==> config.mk <==
export PLATFORM = ihp-sg13g2
export DESIGN_NAME = gray_fifo_rd_ctrl
export DESIGN_NICKNAME = d
export VERILOG_FILES = /design/src/rtl/gray_fifo_rd_ctrl.sv
export SDC_FILE = /design/constraint.sdc
export NUM_CORES = 1
export LEC_CHECK = 0
export ABC_AREA = 1
export ABC_CLOCK_PERIOD_IN_PS = 3500
export BUFFER_PORTS_ARGS = -buffer_cell sg13g2_buf_4
export CELL_PAD_IN_SITES_DETAIL_PLACEMENT = 0
export CELL_PAD_IN_SITES_GLOBAL_PLACEMENT = 1
export CORE_UTILIZATION = 45
export CTS_CLUSTER_DIAMETER = 80
export DETAILED_ROUTE_END_ITERATION = 8
export PLACE_DENSITY_LB_ADDON = 0.08
export SYNTH_ARGS = -nofsm -noshare
export SYNTH_HDL_FRONTEND = slang
export SYNTH_SLANG_ARGS = --single-unit
export TNS_END_PERCENT = 5
==> constraint.sdc <==
create_clock -name clk -period 3.5 [get_ports clk]
set_clock_uncertainty 0.2 [all_clocks]
set_input_delay 0.175 -clock clk [delete_from_list [all_inputs] [get_ports clk]]
set_output_delay 0.175 -clock clk [all_outputs]
set_load 0.02 [all_outputs]
==> src/rtl/gray_fifo_rd_ctrl.sv <==
// -----------------------------------------------------------------------------
// gray_fifo_rd_ctrl
//
// Read-side pointer controller for a dual-clock FIFO. The write pointer arrives
// from the write clock domain in Gray code. It is synchronized into clk and
// decoded to binary. The block keeps the local binary and Gray read pointers.
// From these it produces the RAM read strobe and address, the registered
// empty and almost-empty flags, and the fill level.
//
// Optional feature: define GRAY_CHECK_EN to build the synchronized-pointer
// sanity check that drives gray_err. Without the macro, gray_err is tied to 0.
//
// Parameters
//   ADDR_WIDTH   RAM address width; depth = 2**ADDR_WIDTH; pointers are
//                ADDR_WIDTH+1 bits wide.
//   SYNC_STAGES  Number of flops in the wptr_gray synchronizer (2..4).
//   AE_THRESH    almost_empty asserts when level <= AE_THRESH.
//
// Ports
//   clk           in   read-domain clock
//   rst_n         in   synchronous, active-low reset
//   wptr_gray     in   write pointer, Gray coded, asynchronous to clk
//   rd_req        in   consumer read request
//   rd_en         out  accepted read (rd_req & ~empty), RAM read strobe
//   raddr         out  RAM read address (low bits of the binary read pointer)
//   rptr_gray     out  registered Gray read pointer, sent to the write domain
//   empty         out  registered empty flag
//   almost_empty  out  registered, level <= AE_THRESH
//   level         out  registered fill count, 0..2**ADDR_WIDTH
//   gray_err      out  sticky synchronized-pointer error
// -----------------------------------------------------------------------------
module gray_fifo_rd_ctrl #(
  parameter int ADDR_WIDTH  = 3,
  parameter int SYNC_STAGES = 2,
  parameter int AE_THRESH   = 1
) (
  input  logic                  clk,
  input  logic                  rst_n,
  input  logic [ADDR_WIDTH:0]   wptr_gray,
  input  logic                  rd_req,
  output logic                  rd_en,
  output logic [ADDR_WIDTH-1:0] raddr,
  output logic [ADDR_WIDTH:0]   rptr_gray,
  output logic                  empty,
  output logic                  almost_empty,
  output logic [ADDR_WIDTH:0]   level,
  output logic                  gray_err
);

  localparam int PW = ADDR_WIDTH + 1;
  localparam logic [PW-1:0] AE_LVL = PW'(AE_THRESH);
  localparam logic [PW-1:0] DEPTH  = {1'b1, {ADDR_WIDTH{1'b0}}};

  // Gray to binary: bit i is the XOR of Gray bits i..MSB.
  function automatic logic [PW-1:0] gray2bin(input logic [PW-1:0] g);
    logic [PW-1:0] b;
    b[PW-1] = g[PW-1];
    for (int i = PW - 2; i >= 0; i--) begin
      b[i] = b[i+1] ^ g[i];
    end
    return b;
  endfunction

  function automatic logic [PW-1:0] bin2gray(input logic [PW-1:0] b);
    return b ^ (b >> 1);
  endfunction

  // Synchronizer chain, stage 0 samples the asynchronous input.
  logic [SYNC_STAGES-1:0][PW-1:0] sync_q;

  logic [PW-1:0] rptr_bin_q, rptr_bin_d;
  logic [PW-1:0] rptr_gray_q, rptr_gray_d;
  logic [PW-1:0] level_q, level_d;
  logic          empty_q, empty_d;
  logic          ae_q, ae_d;

  logic [PW-1:0] wq_gray;
  logic [PW-1:0] wq_bin;

  assign wq_gray = sync_q[SYNC_STAGES-1];
  assign wq_bin  = gray2bin(wq_gray);

  // Reads are refused while empty (underflow protection) and during reset.
  assign rd_en = rd_req & ~empty_q & rst_n;

  always_comb begin
    rptr_bin_d  = rptr_bin_q + {{ADDR_WIDTH{1'b0}}, rd_en};
    rptr_gray_d = bin2gray(rptr_bin_d);
    // The extra pointer MSB keeps this subtraction correct across wrap.
    level_d     = wq_bin - rptr_bin_d;
    empty_d     = (level_d == '0);
    ae_d        = (level_d <= AE_LVL);
  end

  always_ff @(posedge clk) begin
    if (!rst_n) begin
      sync_q      <= '0;
      rptr_bin_q  <= '0;
      rptr_gray_q <= '0;
      level_q     <= '0;
      empty_q     <= 1'b1;
      ae_q        <= 1'b1;
    end else begin
      sync_q      <= {sync_q[SYNC_STAGES-2:0], wptr_gray};
      rptr_bin_q  <= rptr_bin_d;
      rptr_gray_q <= rptr_gray_d;
      level_q     <= level_d;
      empty_q     <= empty_d;
      ae_q        <= ae_d;
    end
  end

  assign raddr        = rptr_bin_q[ADDR_WIDTH-1:0];
  assign rptr_gray    = rptr_gray_q;
  assign level        = level_q;
  assign empty        = empty_q;
  assign almost_empty = ae_q;

`ifdef GRAY_CHECK_EN
  logic [PW-1:0] wq_prev_q;
  logic          err_q;
  logic [PW-1:0] wq_diff;
  logic [PW-1:0] wq_span;
  logic          err_hit;

  // A legal synchronized Gray pointer moves by at most one bit per cycle and
  // can never be more than one FIFO depth ahead of the read pointer.
  always_comb begin
    wq_diff = wq_prev_q ^ wq_gray;
    wq_span = wq_bin - rptr_bin_q;
    err_hit = ((wq_diff & (wq_diff - 1'b1)) != '0) | (wq_span > DEPTH);
  end

  always_ff @(posedge clk) begin
    if (!rst_n) begin
      wq_prev_q <= '0;
      err_q     <= 1'b0;
    end else begin
      wq_prev_q <= wq_gray;
      err_q     <= err_q | err_hit;
    end
  end

  assign gray_err = err_q;
`else
  assign gray_err = 1'b0;
`endif

endmodule
# After elaboration in Yosys (flattened, before gate mapping)

Cells that the tools add are included.

Register bits after elaboration: 22
Latch bits: 0
Memory bits (writable): 0
ROM bits: 0
Word-level logic and storage cells: 18
Memories kept: 0

$add $sub $neg: 2
Multiply operators: 0
Div/mod/pow operators: 0
Order comparisons: 1
Equality and inequality tests: 0
Shift-type cells: 0
Muxes and demuxes: 0
Bitwise gates (word level): 7
Reduce and logical (&&, ||, !) cells: 1

Operator list:

| operator                                            | number |
|---|---|
| adder 4 x 1 -> 4 bit                                | 1 |
| <= comparator 4 x 1 -> 1 bit, second input constant | 1 |
| logical NOT 4 bit                                   | 1 |
| subtractor 4 bit                                    | 1 |
| bitwise XOR 4 x 3 -> 4 bit                          | 1 |
| bitwise XOR 1 bit                                   | 3 |
| AND 1 bit                                           | 2 |
| inverter 1 bit                                      | 1 |

# Depth between registers and ports, before layout

Word-level depth: 6
Mapped depth: 14
Gate-level depth less buffers: 14

# Worst setup path after synthesis

OpenSTA, ideal clock, no wires.

Path kind: reg2reg
Start point: register empty_q, in the netlist empty
End point: register empty_q, in the netlist empty
Arrival: 1146 ps
Required time: 3179 ps
Path slack: 2034 ps
Cell stages (with the launch flop): 10
Buffers on the path: 0
Clock period less this slack: 1466 ps
Cells stage by stage: dfrbpq_1 > nor2_2 > nand3_1 > nand2b_1 > xor2_1 > xnor2_1 > nand3_1 > nand2_2 > nand3_1 > nand2_1

Longest elaborated chain between the ends: 6

Ends and longest elaborated chain:

| what                     | line | source |
|---|---|---|
| start: declaration       | 74   | `logic empty_q, empty_d;` |
| start signal: assignment | 108  | `empty_q <= empty_d;` |
| inverter 1 bit           | 84   | `assign rd_en = rd_req & ~empty_q & rst_n;` |
| AND 1 bit (2 in a row)   | 84   |  |
| named net rd_en          | 41   | `output logic rd_en,` |
| adder 4 x 1 -> 4 bit     | 87   | `rptr_bin_d = rptr_bin_q + {{ADDR_WIDTH{1'b0}}, rd_en};` |
| subtractor 4 bit         | 90   | `level_d = wq_bin - rptr_bin_d;` |
| logical NOT 4 bit        | 91   | `empty_d = (level_d == '0);` |

The timed path passes the listed nets, and every way through them passes these cells.
A chain may end at the register's enable or synchronous reset.

# Worst setup path after layout

Start point: input port rst_n
End point: register empty_q, in the netlist empty

Longest elaborated chain between the ends: 4

Ends and longest elaborated chain:

| what                 | line | source |
|---|---|---|
| start: declaration   | 38   | `input logic rst_n,` |
| AND 1 bit            | 84   |  |
| adder 4 x 1 -> 4 bit | 87   |  |
| subtractor 4 bit     | 90   |  |
| logical NOT 4 bit    | 91   |  |

Parallel ways exist; a longest one is shown, timed or not.

==> reports/results.env <==
OUTCOME='complete, no violations'
PERIOD_NEEDED_NS=1.81
FF_LATCH_AREA_UM2=1030
TRITONCTS='done'
CTS_MAX_LEVEL=2
TIMING.FINAL.CRIT_SHARE_PCT=51.7
DIE_AREA_UM2=9490
CRITICAL_PATH.STARTPOINT_TYPE='primary input'
SETUP_SLACK_NS=1.69
UNREPAIRED_SETUP_ENDPOINTS_AFTER_GLOBAL_ROUTING='false'
PORT_BUFFERS=20
DETAIL-ROUTE-ANTENNA-NETS=0
WIRE_PER_INST_UM=16.1
REQ_TIME_CRIT_PATH_NS=3.38
AREA.GROWTH.SYNTH_TO_FINAL_PCT=33.5
FMAX_GHz=0.553
DR_TOTAL_VIAS=696
SYN-INSTANCE-COUNT=107
YOSYS-TOP-CELLS-AREA='sg13g2_dfrbpq_1 59%, sg13g2_nand2_1 9.5%, sg13g2_inv_1 5.0%'
TIGHTEST_SLEW_NS=0.153
DRIVE_ABOVE_1_SHARE_PCT=20.6
DETAIL_ROUTE.VIAS_PER_CELL=4.35
YOSYS_WARNINGS=1
COMBPWRFRAC_PCT=13.4
FINAL_CELL_UTILIZATION_OF_THE_CORE_PCT=62.5
CRITPATHKIND='in2reg'
CLOCK-SINKS=21
MAXCAPVIOLCOUNT=0
CTS.CLK_SLEW.WORST_PATHS_NS=0.07
HOLD_BUFFERS=6
YS_SEQ_AREA_SHARE_PCT=58.7
GP_ROUTABILITY_CONGESTION=0.454
FIRST_GLOBAL_VIAS=700
POWER_PER_CELL_AREA_nW_PER_UM2=211
ROW_COUNT=16
FIN_TNS_SETUP_NS=0
WL_METAL3_UM=1030
POWER_LEAKAGE_uW=0.102
PLACEMENT.SETUP.WORST_SLACK_NS=1.87
MAX_ROOT_SINK_BUFFERS=2
NETLIST-CELL-TYPE-COUNT=18
VDD_DROP_MAX_V=0.00112
YOSYSTOPAREACELLSHARE_PCT=58.7
INTPOWER_uW=403
WIDTH_OF_THE_DIE_UM=97.4
POST_CTS.REPAIR.SETUP_BUFFERS=0
ROOT_BUFFER='sg13g2_buf_2'
TIMING.SLEW.HEADROOM_PCT=93.9
DRT-INITIAL-DRC-COUNT=19
PART_OF_THE_POWER_IN_THE_CLOCK_NETWORK_PCT=16.8
GLOBALROUTEOVERFLOWTOTAL=0
DIE-HEIGHT_UM=97.4
GRT_FIRST_PASS_WIRELENGTH_UM=4230
CP-END-KIND='flip-flop'
IO-PIN-COUNT=22
WORSTHOLDPATHTYPE='reg2reg'
CP_DATA_ARRIVAL_TIME_NS=1.69
POST_SYNTH_INSTANCE_AREA_UM2=1750
DRT_FIRST_PASS_ITERS=4
CLOCK_LATENCY_NS=0.20
CTS_MADE_BUFFERS=5
CTS_RESIZED=0
SYNTH.LARGEST_AREA_CELL='sg13g2_dfrbpq_1'
NUMBER_OF_MAX_FANOUT_VIOLATIONS_IN_THE_FINAL_REPORT=0
LARGEST_NET_DEGREE_AT_THE_START_OF_GLOBAL_ROUTING=9
SYN-MEAN-INSTANCE-AREA_UM2=16.4
FINALWIRELENGTH_UM=2570
ROUTED-WL-METAL4_UM=47
TRACK_USAGE_PCT=4.35
YS_SEQ_ELEMENTS=21
POWER.NET_SWITCHING_uW=90.0
NNETSFINAL=166
DRC=0
CORE_REGION_AREA_UM2=3740
ANTENNA_CELL_COUNT=0
FINAL-HOLD-VIOLATION-COUNT=0
MULTI_INPUT_AREA_UM2=608
DETAILED_PLACE_HPWL_UM=1990
PATH_MAX_FANOUT=8
ANTENNA_VIOLATIONS_BEFORE_REPAIR=0
TAPCELLCOUNT=0
P_SW_SHARE_PCT=18.3
SETUP.REG_TO_REG.WORST_SLACK_NS=1.95
FINAL.FILL_COUNT=197
FLOORPLAN.INITIALDENSITY_PCT=46.8
WIRELENGTH_METAL2_UM=1500
REPORT.FINAL.SLEW_VIOL_COUNT=0
SEQUENTIALPOWERSHARE_PCT=69.8
SETUP_VIOLATIONS=0
[layer usage]
metal | vias to the layer above | share of wire [%] | track usage [%]
Metal4 | 0 | 1.8 | 0
Metal5 | - | 0 | 0
Metal3 | 8 | 40 | 6.13
Metal1 | 417 | - | -
Metal2 | 271 | 58 | 12.1
[power by group through the flow]
stage,Combinational [uW],Sequential (uW),Clock (uW)
after floorplan,31.7,355,0
after global routing,73.7,343,99.1
after detailed placement,62.4,350,0
final,66.1,344,82.8
after global placement,61.6,350,0
after CTS,66.8,344,86.6
[per-stage QoR]
| stage | instance area [um^2] | hold WS (ns) | power [uW] | std cells |
|---|---|---|---|---|
| after floorplan | 1900 | 0.0388 | 387 | 127 |
| after global placement | 2180 | 0.0483 | 411 | 146 |
| after detailed placement | 2180 | 0.0491 | 412 | 146 |
| after global routing | 2340 | 0.0652 | 516 | 160 |
| final | 2340 | 0.0583 | 493 | 160 |
| after CTS | 2340 | 0.0664 | 497 | 160 |
[state kept, by name, indices dropped and copies added (netlist names)]
register      count
level             4
sync_q            4
empty             1
wq_gray           4
rptr_bin_q        4
rptr_gray         3
almost_empty      1
[cells in the mapped netlist]
cell type / number
sg13g2_nor2b_1: 1
sg13g2_xnor2_1: 6
sg13g2_nand2b_1: 4
sg13g2_nand2_2: 6
sg13g2_nor2_2: 1
sg13g2_nor2b_2: 1
sg13g2_and2_1: 1
sg13g2_nand2_1: 23
sg13g2_a21oi_1: 3
sg13g2_nand3_1: 7
sg13g2_nor2_1: 8
sg13g2_xor2_1: 3
sg13g2_tielo: 1
sg13g2_inv_1: 16
sg13g2_o21ai_1: 2
sg13g2_buf_1: 2
sg13g2_tiehi: 1
sg13g2_dfrbpq_1: 21
[critical path: stages]
cell and delay [ns]:
sg13g2_dlygate4sd3_1 0.35, sg13g2_buf_4 0.11, sg13g2_nand2_2 0.05, sg13g2_nor2_2 0.09
sg13g2_nand3_1 0.15, sg13g2_nand2b_1 0.16, sg13g2_xor2_1 0.14, sg13g2_xnor2_1 0.13
sg13g2_nand3_1 0.11, sg13g2_nand2_2 0.07, sg13g2_nand3_1 0.11, sg13g2_nand2_1 0.05
[worst paths after layout]
| check | end | from | cells past startpoint |
|---|---|---|---|
| min reg2reg | wq_gray[1] | sync_q[1] | 2 |
| max | empty | rst_n | 12 |
| max reg2reg | empty | wq_gray[3] | 12 |
| min | wq_gray[1] | sync_q[1] | 2 |
[cell families after synthesis]
group | after synthesis | share of synthesized area (%)
compound gates | 5 | 2.59
xor+xnor | 9 | 7.45
buf+inv | 18 | 5.80
flops | 21 | 58.7
other cells | 2 | 0.828
simple gates | 52 | 24.6
[placed cells by master (no fill, tap or decap)]
cell,count
sg13g2_nor2_2,1
sg13g2_and2_1,1
sg13g2_a21oi_1,3
sg13g2_xnor2_1,6
sg13g2_inv_1,19
sg13g2_tielo,1
sg13g2_nor2_1,8
sg13g2_nor2b_1,1
sg13g2_dfrbpq_1,21
sg13g2_o21ai_1,2
sg13g2_dlygate4sd3_1,6
sg13g2_tiehi,21
sg13g2_nand3_1,7
sg13g2_buf_2,5
sg13g2_xor2_1,3
sg13g2_buf_1,1
sg13g2_buf_4,20
sg13g2_nand2_1,23
sg13g2_nor2b_2,1
sg13g2_nand2b_1,4
sg13g2_nand2_2,6
[cell type report]
class | count | area share (%)
Clock buffer | 5 | 1.94
Clock inverter | 3 | 0.698
Inverter | 16 | 3.72
Multi-Input combinational cell | 66 | 26.0
Sequential cell | 21 | 44.0
Tie cell | 22 | 6.82
Timing Repair Buffer | 27 | 16.9
(Power assumes the default switching activity.)
